**src/rtl/fir_fifo_uart_tx.sv**
```systemverilog
// fir_fifo_uart_tx: reader end of the FIR output FIFO. Pops one sample at a time
// and sends it on the TX pin as UART 8N1 bytes, MSB byte first, LSB bit first.
module fir_fifo_uart_tx #(
    parameter int DATA_WIDTH   = 16,
    parameter int CLKS_PER_BIT = 104
) (
    input  logic                    i_clk,
    input  logic                    i_rstn,
    input  logic                    i_fifo_empty,
    output logic                    o_fifo_rden,
    input  logic [2*DATA_WIDTH-1:0] i_fifo_data,
    output logic                    o_uart_tx,
    output logic                    o_busy,
    output logic                    o_sample_done
);

    localparam int SAMPLE_W = 2 * DATA_WIDTH;
    localparam int NBYTES   = SAMPLE_W / 8;
    localparam int CNT_W    = $clog2(CLKS_PER_BIT);
    localparam int IDX_W    = (NBYTES > 1) ? $clog2(NBYTES) : 1;

    localparam logic [CNT_W-1:0] CNT_LAST  = CNT_W'(CLKS_PER_BIT - 1);
    localparam logic [IDX_W-1:0] BYTE_LAST = IDX_W'(NBYTES - 1);

    typedef enum logic [2:0] {
        S_IDLE,
        S_READ,
        S_LATCH,
        S_START,
        S_DATA,
        S_STOP
    } state_t;

    state_t              state;
    logic [SAMPLE_W-1:0] shift_reg;
    logic [CNT_W-1:0]    clk_cnt;
    logic [2:0]          bit_idx;
    logic [IDX_W-1:0]    byte_idx;

    logic [7:0] cur_byte;
    logic [2:0] next_bit;
    logic       bit_end;

    // The byte on the wire is always the top byte; the register shifts left by
    // a byte after each stop bit so the next byte moves into place.
    assign cur_byte = shift_reg[SAMPLE_W-1 -: 8];
    assign next_bit = bit_idx + 3'd1;
    assign bit_end  = (clk_cnt == CNT_LAST);

    // Read/serialise sequencer; every output is a register updated on the
    // transition into the cycle where it must be visible.
    always_ff @(posedge i_clk or negedge i_rstn) begin
        if (!i_rstn) begin
            state         <= S_IDLE;
            shift_reg     <= '0;
            clk_cnt       <= '0;
            bit_idx       <= '0;
            byte_idx      <= '0;
            o_fifo_rden   <= 1'b0;
            o_uart_tx     <= 1'b1;
            o_busy        <= 1'b0;
            o_sample_done <= 1'b0;
        end else begin
            o_fifo_rden   <= 1'b0;
            o_sample_done <= 1'b0;
            case (state)
                S_IDLE: begin
                    if (!i_fifo_empty) begin
                        state       <= S_READ;
                        o_fifo_rden <= 1'b1;
                        o_busy      <= 1'b1;
                    end
                end
                S_READ: begin
                    state <= S_LATCH;
                end
                S_LATCH: begin
                    shift_reg <= i_fifo_data;
                    byte_idx  <= '0;
                    clk_cnt   <= '0;
                    o_uart_tx <= 1'b0;
                    state     <= S_START;
                end
                S_START: begin
                    if (bit_end) begin
                        clk_cnt   <= '0;
                        bit_idx   <= '0;
                        o_uart_tx <= cur_byte[0];
                        state     <= S_DATA;
                    end else begin
                        clk_cnt <= clk_cnt + CNT_W'(1);
                    end
                end
                S_DATA: begin
                    if (bit_end) begin
                        clk_cnt <= '0;
                        if (bit_idx == 3'd7) begin
                            o_uart_tx <= 1'b1;
                            state     <= S_STOP;
                        end else begin
                            bit_idx   <= next_bit;
                            o_uart_tx <= cur_byte[next_bit];
                        end
                    end else begin
                        clk_cnt <= clk_cnt + CNT_W'(1);
                    end
                end
                S_STOP: begin
                    if (bit_end) begin
                        clk_cnt <= '0;
                        if (byte_idx == BYTE_LAST) begin
                            o_busy        <= 1'b0;
                            o_sample_done <= 1'b1;
                            state         <= S_IDLE;
                        end else begin
                            byte_idx  <= byte_idx + IDX_W'(1);
                            shift_reg <= shift_reg << 8;
                            o_uart_tx <= 1'b0;
                            state     <= S_START;
                        end
                    end else begin
                        clk_cnt <= clk_cnt + CNT_W'(1);
                    end
                end
                default: begin
                    state <= S_IDLE;
                end
            endcase
        end
    end

endmodule

```
**config.mk**
```make
export PLATFORM = ihp-sg13g2
export DESIGN_NAME = fir_fifo_uart_tx
export DESIGN_NICKNAME = d
export VERILOG_FILES = /design/src/rtl/fir_fifo_uart_tx.sv
export SDC_FILE = /design/constraint.sdc
export NUM_CORES = 1
export LEC_CHECK = 0
export BUFFER_PORTS_ARGS = -buffer_cell sg13g2_buf_4
export CAP_MARGIN = 20
export CORE_UTILIZATION = 25
export CTS_CLUSTER_SIZE = 7
export DETAILED_ROUTE_END_ITERATION = 10
export PLACE_DENSITY_LB_ADDON = 0.1
export SLEW_MARGIN = 20
export SYNTH_ARGS = -nofsm -noshare
export SYNTH_HDL_FRONTEND = slang
export SYNTH_SLANG_ARGS = --single-unit
```
**constraint.sdc**
```tcl
create_clock -name i_clk -period 1.6 [get_ports i_clk]
set_input_delay 0.48 -clock i_clk [delete_from_list [all_inputs] [get_ports i_clk]]
set_output_delay 0.48 -clock i_clk [all_outputs]
set_load 0.01 [all_outputs]
```
**ihp-sg13g2_excerpts/config.mk**
```make
# From ihp-sg13g2/config.mk (excerpt)
# The design's config.mk overrides what is set with ?=.
export DONT_USE_CELLS += \
sg13g2_lgcp_1 \
sg13g2_sighold \
sg13g2_slgcp_1 \
sg13g2_dfrbp_2
export MIN_ROUTING_LAYER    ?= Metal2
export MAX_ROUTING_LAYER    ?= Metal5
```
**ihp-sg13g2_excerpts/tech.lef**
```lef
# From ihp-sg13g2/lef/sg13g2_tech.lef (excerpt)
LAYER Metal1
  TYPE ROUTING ;
  DIRECTION HORIZONTAL ;
  PITCH 0.42 ;
  WIDTH 0.16 ;
END Metal1
LAYER Metal2
  TYPE ROUTING ;
  DIRECTION VERTICAL ;
  PITCH 0.48 ;
  WIDTH 0.20 ;
END Metal2
LAYER Metal3
  TYPE ROUTING ;
  DIRECTION HORIZONTAL ;
  PITCH 0.42 ;
  WIDTH 0.20 ;
END Metal3
LAYER Metal4
  TYPE ROUTING ;
  DIRECTION VERTICAL ;
  PITCH 0.48 ;
  WIDTH 0.20 ;
END Metal4
LAYER Metal5
  TYPE ROUTING ;
  DIRECTION HORIZONTAL ;
  PITCH 0.42 ;
  WIDTH 0.20 ;
END Metal5
# From ihp-sg13g2/lef/sg13g2_stdcell.lef (excerpt)
SITE CoreSite
  CLASS CORE ;
  SIZE 0.48 BY 3.78 ;
END CoreSite
```
**ihp-sg13g2_excerpts/setRC.tcl**
```tcl
# From ihp-sg13g2/setRC.tcl (excerpt)
# kohm/um and pF/um, for estimates until the routed wires are extracted.
set_layer_rc -layer Metal2 -resistance 2.53519E-03 -capacitance 1.69121E-04
set_layer_rc -layer Metal3 -resistance 1.54329E-03 -capacitance 1.82832E-04
set_layer_rc -layer Metal4 -resistance 6.31424E-04 -capacitance 1.66454E-04
set_layer_rc -layer Metal5 -resistance 6.84051E-04 -capacitance 8.57431E-05
set_wire_rc -signal -resistance 2.07259E-03 -capacitance 1.73072E-04
set_wire_rc -clock -resistance 2.48603E-03 -capacitance 1.44812E-04
```
**ihp-sg13g2_excerpts/cells.lib**
```liberty
/* Excerpt of the cell library that the flow read, with its values unchanged. It holds, for a
   selection of cell families, the type with the most total area after synthesis of run 1. Some
   cells of the worst setup path after synthesis of run 1 are included. Some of that path's arcs
   have their delay table, in full. Of an arc's conditions, only those that set its delay on the
   path are kept. Further tables are examples, with their first few index points only. Other cells,
   attributes and tables are omitted. */
/* ihp-sg13g2/lib/sg13g2_stdcell_typ_1p20V_25C.lib */
library (sg13g2_stdcell_typ_1p20V_25C) {
  delay_model : table_lookup;
  capacitive_load_unit (1,pf);
  leakage_power_unit : "1pW";
  time_unit : "1ns";
  voltage_unit : "1V";
  input_threshold_pct_fall : 50;
  input_threshold_pct_rise : 50;
  nom_temperature : 25;
  nom_voltage : 1.2;
  output_threshold_pct_fall : 50;
  output_threshold_pct_rise : 50;
  slew_lower_threshold_pct_fall : 20;
  slew_lower_threshold_pct_rise : 20;
  slew_upper_threshold_pct_fall : 80;
  slew_upper_threshold_pct_rise : 80;
  operating_conditions (sg13g2_stdcell_typ_1p20V_25C) {
    process : 1;
    temperature : 25;
    voltage : 1.2;
  }
  power_lut_template (POWER_7x7ds1) {
    variable_1 : input_transition_time;
    variable_2 : total_output_net_capacitance;
  }
  lu_table_template (TIMING_DELAY_7x7ds1) {
    variable_1 : input_net_transition;
    variable_2 : total_output_net_capacitance;
  }
  power_lut_template (passive_POWER_7x1ds1) {
    variable_1 : input_transition_time;
  }
  cell (sg13g2_a21oi_1) {
    area : 9.072;
    cell_leakage_power : 114.477;
    pin (Y) {
      direction : "output";
      function : "!((A1*A2)+B1)";
    }
    pin (A1) {
      direction : "input";
      capacitance : 0.00301392;
    }
    pin (A2) {
      direction : "input";
      capacitance : 0.00304949;
    }
    pin (B1) {
      direction : "input";
      capacitance : 0.00287829;
    }
  }
  cell (sg13g2_buf_8) {
    area : 23.5872;
    pin (X) {
      direction : "output";
      function : "A";
      timing () {
        related_pin : "A";
        timing_sense : positive_unate;
        timing_type : combinational;
        cell_rise (TIMING_DELAY_7x7ds1) {
          index_1 ("0.0186, 0.0966, 0.174, 0.3294, 0.6408, 1.263, 2.5074");
          index_2 ("0.001, 0.1872, 0.312, 0.5184, 0.864, 1.44, 2.4");
          values ( \
            "0.0558704, 0.128711, 0.172578, 0.244419, 0.365035, 0.565099, 0.898737", \
            "0.0936785, 0.167695, 0.211413, 0.283443, 0.403843, 0.604508, 0.938082", \
            "0.118276, 0.194256, 0.23788, 0.309986, 0.430223, 0.630608, 0.964049", \
            "0.153844, 0.234287, 0.277558, 0.348997, 0.468887, 0.668695, 1.00243", \
            "0.202884, 0.292883, 0.335451, 0.406911, 0.526009, 0.725633, 1.05896", \
            "0.269509, 0.377137, 0.419155, 0.489546, 0.608051, 0.806617, 1.13888", \
            "0.359444, 0.487487, 0.536873, 0.606497, 0.725066, 0.923544, 1.25452" \
          );
        }
      }
    }
    pin (A) {
      direction : "input";
      capacitance : 0.00856578;
    }
  }
  cell (sg13g2_dfrbpq_1) {
    area : 48.9888;
    cell_leakage_power : 510.516;
    pin (Q) {
      direction : "output";
      function : "IQ";
    }
    pin (CLK) {
      direction : "input";
      capacitance : 0.00276968;
      internal_power () {
        rise_power (passive_POWER_7x1ds1) {
          index_1 ("0.0186, 0.0966, 0.174");
          values ( \
            "0.0110468, 0.0106605, 0.0106869" \
          );
        }
      }
    }
    pin (D) {
      direction : "input";
      capacitance : 0.00141962;
    }
    pin (RESET_B) {
      direction : "input";
      capacitance : 0.00508666;
    }
    ff (IQ,IQN) {
      clear : "RESET_B'";
      clocked_on : "CLK";
      next_state : "D";
    }
  }
  cell (sg13g2_mux2_1) {
    area : 18.144;
    cell_leakage_power : 246.339;
    pin (X) {
      direction : "output";
      function : "(!S*A0)+(S*A1)";
      timing () {
        related_pin : "S";
        timing_sense : negative_unate;
        timing_type : combinational;
        when : "(A0 * !A1)";
        cell_fall (TIMING_DELAY_7x7ds1) {
          index_1 ("0.0186, 0.0966, 0.174, 0.3294, 0.6408, 1.263, 2.5074");
          index_2 ("0.001, 0.0234, 0.039, 0.0648, 0.108, 0.18, 0.3");
          values ( \
            "0.138607, 0.204684, 0.240811, 0.299048, 0.395457, 0.555442, 0.821987", \
            "0.171992, 0.237997, 0.274246, 0.332492, 0.428918, 0.58914, 0.855724", \
            "0.193266, 0.259153, 0.295551, 0.353757, 0.450214, 0.610351, 0.876965", \
            "0.223782, 0.289763, 0.326061, 0.384371, 0.480781, 0.640974, 0.90745", \
            "0.268417, 0.334422, 0.370815, 0.429111, 0.525507, 0.685743, 0.952196", \
            "0.330238, 0.396961, 0.433315, 0.491585, 0.588106, 0.748273, 1.01484", \
            "0.412935, 0.481315, 0.517845, 0.576458, 0.672935, 0.833431, 1.0999" \
          );
        }
      }
      internal_power () {
        related_pin : "S";
        rise_power (POWER_7x7ds1) {
          index_1 ("0.0186, 0.0966");
          index_2 ("0.001, 0.0234, 0.039");
          values ( \
            "0.00907677, 0.00945737, 0.00948487", \
            "0.00898543, 0.00934673, 0.00940513" \
          );
        }
      }
    }
    pin (A0) {
      direction : "input";
      capacitance : 0.00278055;
    }
    pin (A1) {
      direction : "input";
      capacitance : 0.00288461;
    }
    pin (S) {
      direction : "input";
      capacitance : 0.00505031;
    }
  }
  cell (sg13g2_nand3b_1) {
    area : 12.7008;
    pin (Y) {
      direction : "output";
      function : "!(!A_N*B*C)";
      timing () {
        related_pin : "C";
        timing_sense : negative_unate;
        timing_type : combinational;
        cell_fall (TIMING_DELAY_7x7ds1) {
          index_1 ("0.0186, 0.0966, 0.174, 0.3294, 0.6408, 1.263, 2.5074");
          index_2 ("0.001, 0.0234, 0.039, 0.0648, 0.108, 0.18, 0.3");
          values ( \
            "0.0602347, 0.196311, 0.289526, 0.443685, 0.701302, 1.13078, 1.84671", \
            "0.0852217, 0.226951, 0.320666, 0.475036, 0.733121, 1.16292, 1.87931", \
            "0.10193, 0.253028, 0.347963, 0.502714, 0.761096, 1.19073, 1.90678", \
            "0.125252, 0.297875, 0.3982, 0.556315, 0.81563, 1.24579, 1.96327", \
            "0.156048, 0.372453, 0.48493, 0.655241, 0.923731, 1.35708, 2.07363", \
            "0.194118, 0.488339, 0.623842, 0.820704, 1.115, 1.57035, 2.29791", \
            "0.252543, 0.653643, 0.835225, 1.07949, 1.42691, 1.93549, 2.71271" \
          );
        }
      }
    }
    pin (A_N) {
      direction : "input";
      capacitance : 0.00222256;
    }
    pin (B) {
      direction : "input";
      capacitance : 0.00297309;
    }
    pin (C) {
      direction : "input";
      capacitance : 0.00298984;
    }
  }
}
```
Word-level counts from Yosys, hierarchy flattened
Cells that the tools add are included.

storage, ports and cells
  logic and storage cells = 77
  register bits after elaboration = 51

operators by class
  equality and inequality tests = 16
  add/sub/neg operators = 3
  muxes and demuxes = 36
  order comparisons = 1
  reduce and logical (&&, ||, !) cells = 12

operators by type and width
  cell                   count
  $mux W32               2
  $pmux W32 S2           1
  $mux W3                8
  $pmux W3 S6            1
  $ne A2 B2 Y1 const B   8
  $mux W1                14
  $pmux W7 S2            1
  $reduce_and A5 Y1      2
  $eq A3 B3 Y1 const B   3
  $reduce_and A4 Y1      2
  $reduce_bool A2 Y1     4
  $add A7 B1 Y7 const B  1
  $eq A7 B7 Y1 const B   1
  $mux W7                1
  $eq A3 B2 Y1 const B   2
  $mux W2                3
  $pmux W3 S2            1
  $lt A3 B4 Y1 const B   1
  $pmux W1 S4            1
  $pmux W2 S2            1
  $reduce_bool A4 Y1     1
  $add A3 B1 Y3 const B  1
  $bmux W1 S3            1
  $eq A3 B1 Y1 const B   1
  6 further kinds        6

Logic depth before layout (Yosys ltp)
Gate-level depths: netlist of run 1.

  depth in word-level cells = 6
  mapped depth = 9
  mapped depth without buffers = 5

Worst setup path before layout of run 1
Ideal clock, no wire load.

  path kind = register to register
  start = reg state[2]
  end = reg shift_reg[17]
  cell stages (with the launch flop) = 9
  arrival time = 997 ps
  setup time = 122 ps
  clock period less this slack = 1119 ps
  slack = 481 ps
  cell sequence = dfrbpq_1 -> buf_16 -> nand3b_1 -> buf_2 -> nand2b_1 -> a22oi_1 -> buf_8 -> buf_16 -> mux2_1

on the way
  word-level cells in the longest chain between the ends = 3

RTL lines
  item                                                                        line  source
  start, declared                                                             34    state_t state;
  start signal, assigned                                                      54    state <= S_IDLE;
  start signal, assigned                                                      69    state <= S_READ;
  start signal, assigned                                                      75    state <= S_LATCH;
  $eq A3 B3 Y1 / $eq A3 B2 Y1 (equally long branches)                         66    case (state)
  $ne A2 B2 Y1 (no source line) / $reduce_bool A2 Y1 (equally long branches)  n/a
  $reduce_and A3 Y1 (no source line)                                          n/a
  end signal, assigned                                                        78    shift_reg <= i_fifo_data;
  end signal, assigned                                                        117   shift_reg <= shift_reg << 8;
  end, declared                                                               35    logic [SAMPLE_W-1:0] shift_reg;

Several ways; a longest one is shown, not always the timed one.
A chain may end at the register's enable or synchronous reset.

Worst setup path in the final report of run 1
  start = reg state[1]
  end = reg shift_reg[20]

The elaborated chain is that of the path after synthesis.

Use of the excerpt's cells after synthesis of run 1
cells by type
  cell              count  total area (um^2)
  dfrbpq_1          51     2498.4
  mux2_1            36     653.2
  a21oi_1           26     235.9
  buf_8             4      94.3
  nand3b_1          1      12.7
  other types (22)  140    1329.7
  all cells         258    4824.3

Worst setup path after synthesis of run 1, arc by arc
Ideal clock, no wire load.

launch
  path kind = register to register
  clock arrival at the launching flip-flop = 0.0000 ns

arcs
  cell      timing arc  edge in and out  slew at the input (ns)  load (pF)  arc delay (ns)  output arrival (ns)
  dfrbpq_1  CLK -> Q    rise -> rise     0.0000                  0.0173     0.1948          0.1948
  buf_16    A -> X      rise -> rise     0.0798                  0.0310     0.0916          0.2864
  nand3b_1  C -> Y      rise -> fall     0.0245                  0.0026     0.0717          0.3581
  buf_2     A -> X      fall -> fall     0.0502                  0.0243     0.1073          0.4654
  nand2b_1  A_N -> Y    fall -> fall     0.0501                  0.0030     0.0840          0.5494
  a22oi_1   B2 -> Y     fall -> rise     0.0357                  0.0087     0.1011          0.6506
  buf_8     A -> X      rise -> rise     0.1149                  0.0603     0.1232          0.7738
  buf_16    A -> X      rise -> rise     0.0466                  0.0510     0.0794          0.8532
  mux2_1    S -> X      rise -> fall     0.0278                  0.0014     0.1438          0.9970

at the end point
  arrival time = 0.9970 ns
  data required time = 1.4782 ns
  slack = 0.4812 ns

==> run_results.csv, run 1 <==
group,metric,value,unit
floorplan,die_area,30200,um^2
sta,layout_min_cycle_time,1290,ps
sta,finalSetupTns,0,ps
place,portBuffers,38,
sta,fmax,773,MHz
cts,clockBufferDepth,2,
drt,vias_per_cell,5.87,
critical_path,crit_arrival,1410,ps
global_route,grt_pass1_vias,2167,
floorplan,initial_core_util,0.256,
power,leakage,856,nW
job,drv_cap,0,
cells_and_area,fill_cells,1290,
power,vdd_drop_max,3530,uV
sta,tightest_slew,276,ps
cts,path_clk_slew,50,ps
global_route,grt_pass1_wl,13900,um
sta,setup_ws,307,ps
cts,insertion_delay,240,ps
sta,hold_violations,0,
logic_synthesis,synthFlopType,"dfrbpq_1",
logic_synthesis,ys_warn_count,1,
drt,wirelength,8710,um
sta,fin_crit_sh,0.808,
power,p_per_area,709,nW/um^2
critical_path,crit_type,"register to register",
logic_synthesis,syn_area,4820,um^2
drt,vias,1897,
logic_synthesis,synthCells,258,
cells_and_area,syn_to_final_growth,13.4,%
drt,final_antenna_net_count,0,
drt,dr.pass1.iters,4,
place,dp_slack,266,ps
cells_and_area,fin_nets,355,
cts,cts_buffers,9,
critical_path,crit_path_max_fanout,8,
floorplan,taps,0,
logic_synthesis,synth_simple_gate_area_share,0.132,
drt,first_iter_violations,69,
logic_synthesis,synth_compound_area_frac,0.120,
global_route,grt_max_degree,9,
critical_path,cp-end-kind,"register",
logic_synthesis,ys_top_cells_by_count,"dfrbpq_1 (51), mux2_1 (36), nor2_1 (32), a21oi_1 (26), o21ai_1 (26)",
floorplan,core-area,18800,um^2
logic_synthesis,yosysTopAreaCell,"dfrbpq_1",
cells_and_area,largest_register_ffs,32,
critical_path,crit_required,1720,ps
global_route,grt_antenna_before_repair,0,
critical_path,start_kind,"register",
cts,cts_tree,"built",
sta,rsz0062_at_grt,"no",
logic_synthesis,post_synth_num_cell_types,27,
global_route,globalRouteOverflowTotal,0,
cts,cts_hold_buf,0,
cells_and_area,num_antenna_cells,0,
floorplan,num_rows,36,
place,hpwl,6790,um
logic_synthesis,muxShareOfSynthArea,0.143,
sta,drv_fanout,0,
global_route,grt_usage,0.0412,
floorplan,die_h,174,um
logic_synthesis,synth_comb_area_leader,"multiplexers",
logic_synthesis,ys_seq_area_frac,0.518,
cts,cts-resized-gates,0,
place,place_congestion,0.480,
floorplan,die_x,174,um
cts,cts_setup_buffers,0,
cts,htreeDepth,3,
sta,setup_viol,0,
logic_synthesis,ys_ff_latch,51,
floorplan,pin_count,39,
cts,clock_sinks,51,
logic_synthesis,synth_area_leaders,"dfrbpq_1 (52%), mux2_1 (14%), a21oi_1 (4.9%)",
drt,avgRoutedWirePerCell,27.0,um
cts,clockRootBuffer,"buf_4",
hold_path,hold_class,"register to register",
logic_synthesis,synth_top_area_share,0.518,
sta,final-max-slew-violation-count,0,
sta,max_slew_margin,0.890,
cells_and_area,drive_gt1_frac,0.176,
logic_synthesis,yosysMostFrequentCell,"dfrbpq_1",
outcome,outcome,"finished clean",
logic_synthesis,syn_nets,293,
drt,drc,0,
logic_synthesis,synth_xor_area_frac,0.00903,
sta,fin_worst_skew,7.74,ps
logic_synthesis,synth.avg_cell_area,18.7,um^2
[power by group]
| group | internal (mW) | switching [mW] | total (mW) |
|---|---|---|---|
| logic | 0.460 | 0.383 | 0.843 |
| clock network | 0.217 | 0.282 | 0.500 |
| registers | 2.37 | 0.169 | 2.54 |
| total | 3.04 | 0.833 | 3.88 |
[final cells by class]
cell class	instances	area, um^2	area share
clock buffer	9	131	0.0239
sequential	51	2500	0.457
inverter	13	72.6	0.0133
timing repair buffer	67	787	0.144
clock inverter	5	27.2	0.00498
multi-input combinational	178	1950	0.357
[worst paths after layout]
path	from	to	slack (ps)	cells after the start
setup / recovery	state[1]	shift_reg[20]	310	6
hold / removal	byte_idx[1]	byte_idx[1]	300	2
setup reg to reg	state[1]	shift_reg[20]	310	6
hold reg to reg	byte_idx[1]	byte_idx[1]	300	2
max in group asynchronous	i_rstn	shift_reg[27]	720	3
min in group asynchronous	i_rstn	shift_reg[7]	450	1
[layer usage]
layer / vias to the layer above / share of wire / GRT usage / wire length (um)
Metal5: - / 0 / 0 / 0
Metal4: 0 / 0.0032 / 0 / 28
Metal3: 10 / 0.47 / 0.0669 / 4090
Metal2: 829 / 0.53 / 0.102 / 4580
Metal1: 1058 / - / - / -
[cell families after synthesis]
kind of cell | after synthesis
AO/OA/AOI/OAI | 61
XOR/XNOR | 3
buffers and inverters | 29
flip-flops | 51
multiplexers | 37
AND/OR/NAND/NOR | 77
[critical path, cell delays in order (launching register included)]
cell      delay, ps
dfrbpq_1        260
nand2b_2        140
nand2b_2        150
a22oi_1         130
buf_8           120
buf_1           170
mux2_1          200
[layout by cell type (no fill, tap or decap), types with 2 or more instances in the layout]
master and instances:
a221oi_1 3, inv_1 17, dfrbpq_1 51, nand2_1 19, nor2_1 32, nor3_1 3, buf_2 5, and3_1 2
o21ai_1 26, xor2_1 3, nand2b_2 3, buf_4 47, a21oi_1 26, mux2_1 36, nand2b_1 4, buf_1 23
and2_1 3, a22oi_1 6, nand3_1 6
[through the flow]
| stage | area, um^2 | hold slack (ps) | util | power, mW | cells |
|---|---|---|---|---|---|
| 6_report | 5470 | 300 | 0.291 | 3.88 | 323 |
| 5_1_grt | 5470 | 327 | 0.291 | 4.12 | 323 |
| 4_1_cts | 5470 | 306 | 0.291 | 3.93 | 323 |
| 3_5_place_dp | 5310 | 292 | 0.282 | 3.42 | 309 |
| 3_3_place_gp | 5310 | 293 | 0.282 | 3.43 | 309 |
| 2_1_floorplan | 4820 | 271 | - | 3.24 | 258 |
No activity file was read; power rests on OpenSTA's default activity.
==> inputs of run 2 (changes only) <==
clock period = 1.2 ns   (was 1.6 ns; I/O delays follow)
==> run 2 against run 1 <==
  * Register-to-register slack lost 220 ps
  * Largest power group unchanged
  * Sequential cell count is the same
  * Maximum frequency grew 16%
  * First-iteration DRC count grew 36%
  * Via count grew 5.1%
  * Highest routed layer is now Metal5
  * Largest cell class unchanged
  * Critical path type unchanged
  * Utilization grew 1.2 points
==> run_results.csv, run 2 (synthesis results as in run 1) <==
group,metric,value,unit
drt,dr.pass1.iters,4,
power,vdd_drop_max,4490,uV
floorplan,die_x,174,um
power,p_int,4.18,mW
critical_path,crit_buf_inv,2,
critical_path,r2r_setup_slack,90,ps
floorplan,initial_core_util,0.256,
cells_and_area,final_cell_mix,"dfrbpq_1 (49), buf_4 (49), mux2_1 (36), nor2_1 (32)",
place,portBuffers,38,
power,p_seq_frac,0.625,
cells_and_area,largest_register_ffs,32,
critical_path,start_kind,"register",
drt,final_antenna_net_count,0,
place,post_dp_cell_area,5510,um^2
cts,htreeDepth,3,
sta,layout_min_cycle_time,1110,ps
sta,final-max-slew-violation-count,0,
place,hpwl,6950,um
critical_path,critPathTopFamily,"simple AND/OR/NAND/NOR gates",
critical_path,max_stage_delay,210,ps
global_route,globalRouteOverflowTotal,0,
drt,vias,1994,
power,clockPowerShare,0.129,
cells_and_area,drive_gt1_frac,0.210,
sta,fin_crit_sh,0.927,
hold_path,hold_class,"input pin to register",
cts,clockBufferDepth,2,
global_route,grt_antenna_before_repair,0,
cells_and_area,final_util,0.303,
global_route,grt_pass1_vias,2230,
power,pwr-share-comb,0.247,
critical_path,crit_arrival,1240,ps
power,power,5.35,mW
cts,clockRootBuffer,"buf_4",
critical_path,path_cells,"nand3b_1 -> nand2b_1 -> a22oi_1 -> buf_2 -> buf_1 -> mux2_1",
cts,cts_tree,"built",
hold_path,hold_depth,2,
critical_path,crit_path_max_fanout,7,
critical_path,reg2reg_from,"state[1]",
critical_path,crit_required,1320,ps
floorplan,pin_count,39,
sta,fin_worst_skew,8.38,ps
cells_and_area,syn_to_final_growth,18.2,%
drt,first_iter_violations,94,
place,place_congestion,0.480,
cells_and_area,final_area,5700,um^2
floorplan,die_area,30200,um^2
critical_path,r2r-end,"shift_reg[23]",
hold_path,hold_end,"o_fifo_rden",
job,drv_cap,0,
global_route,grt_usage,0.0421,
hold_path,min_from,"i_fifo_empty",
cts,cts_buffers,9,
global_route,grt_max_degree,9,
cts,cts_hold_buf,0,
outcome,outcome,"finished clean",
sta,setup_viol,0,
sta,tightest_slew,234,ps
sta,fmax,899,MHz
sta,hold_violations,0,
critical_path,reg2reg_depth,6,
critical_path,crit_type,"register to register",
power,p_sw,1.17,mW
cts,path_clk_slew,60,ps
drt,drc,0,
drt,wirelength,8870,um
cts,insertion_delay,240,ps
global_route,grt_pass1_wl,14400,um
power,p_per_area,938,nW/um^2
critical_path,slowest_stage,"dfrbpq_1",
floorplan,num_rows,36,
floorplan,taps,0,
cts,clock_sinks,51,
drt,avgRoutedWirePerCell,26.2,um
power,p_sw_frac,0.218,
cells_and_area,num_antenna_cells,0,
critical_path,cp-end-kind,"register",
floorplan,die_h,174,um
floorplan,core-area,18800,um^2
cells_and_area,fin_nets,370,
sta,max_slew_margin,0.906,
power,leakage,846,nW
drt,vias_per_cell,5.90,
sta,drv_fanout,0,
run 2: how the worst max path moves through the flow:
| stage | start | end | slack, ps | cells after the start |
|---|---|---|---|---|
| 2_1_floorplan | state[2] | shift_reg[17] | 80 | 8 |
| 3_3_place_gp | state[1] | shift_reg[11] | 30 | 7 |
| 3_5_place_dp | state[1] | shift_reg[11] | 30 | 7 |
| 4_1_cts | state[0] | shift_reg[11] | 30 | 7 |
| 5_1_grt | clk_cnt[5] | shift_reg[23] | -5 | 6 |
| 6_report | state[1] | shift_reg[23] | 90 | 6 |
run 2: power by group through the flow:
| stage | logic, mW | clock network, mW | registers, mW |
|---|---|---|---|
| 2_1_floorplan | 0.983 | 0 | 3.34 |
| 3_3_place_gp | 1.33 | 0 | 3.38 |
| 3_5_place_dp | 1.32 | 0 | 3.39 |
| 4_1_cts | 1.33 | 0.723 | 3.35 |
| 5_1_grt | 1.50 | 0.787 | 3.39 |
| 6_report | 1.32 | 0.687 | 3.34 |
run 2: timing repair:
action | CTS | global route
setup endpoints to repair | 2 | 11
setup buffers | 0 | 2
pin swaps | 0 | 1
resized for setup | 1 | 6
run 2: area by class of cell:
| cell class | count | area (um^2) |
|---|---|---|
| Inverter | 13 | 72.6 |
| Sequential cell | 51 | 2500 |
| Timing Repair Buffer | 82 | 1020 |
| Clock inverter | 5 | 27.2 |
| Fill cell | 1278 | 13100 |
| Multi-Input combinational cell | 178 | 1950 |
| Clock buffer | 9 | 131 |
run 2: stage by stage:
stage               worst slack, ps  cells  hold slack [ps]  TNS [ps]
detailed placement             26.5    322              294         0
floorplan                      81.2    258              271         0
global route                  -5.25    338              247     -5.25
finish                         87.1    338              274         0
CTS                            28.8    336              259         0
global placement               26.3    322              293         0
run 2: per-layer routing:
layer,part of all wire,global-route usage,wire length (um),up-vias
Metal1,-,-,-,1089
Metal2,0.52,0.102,4620,897
Metal3,0.48,0.0695,4230,6
Metal4,0.0014,0,12,2
Metal5,0.00068,0,6,-
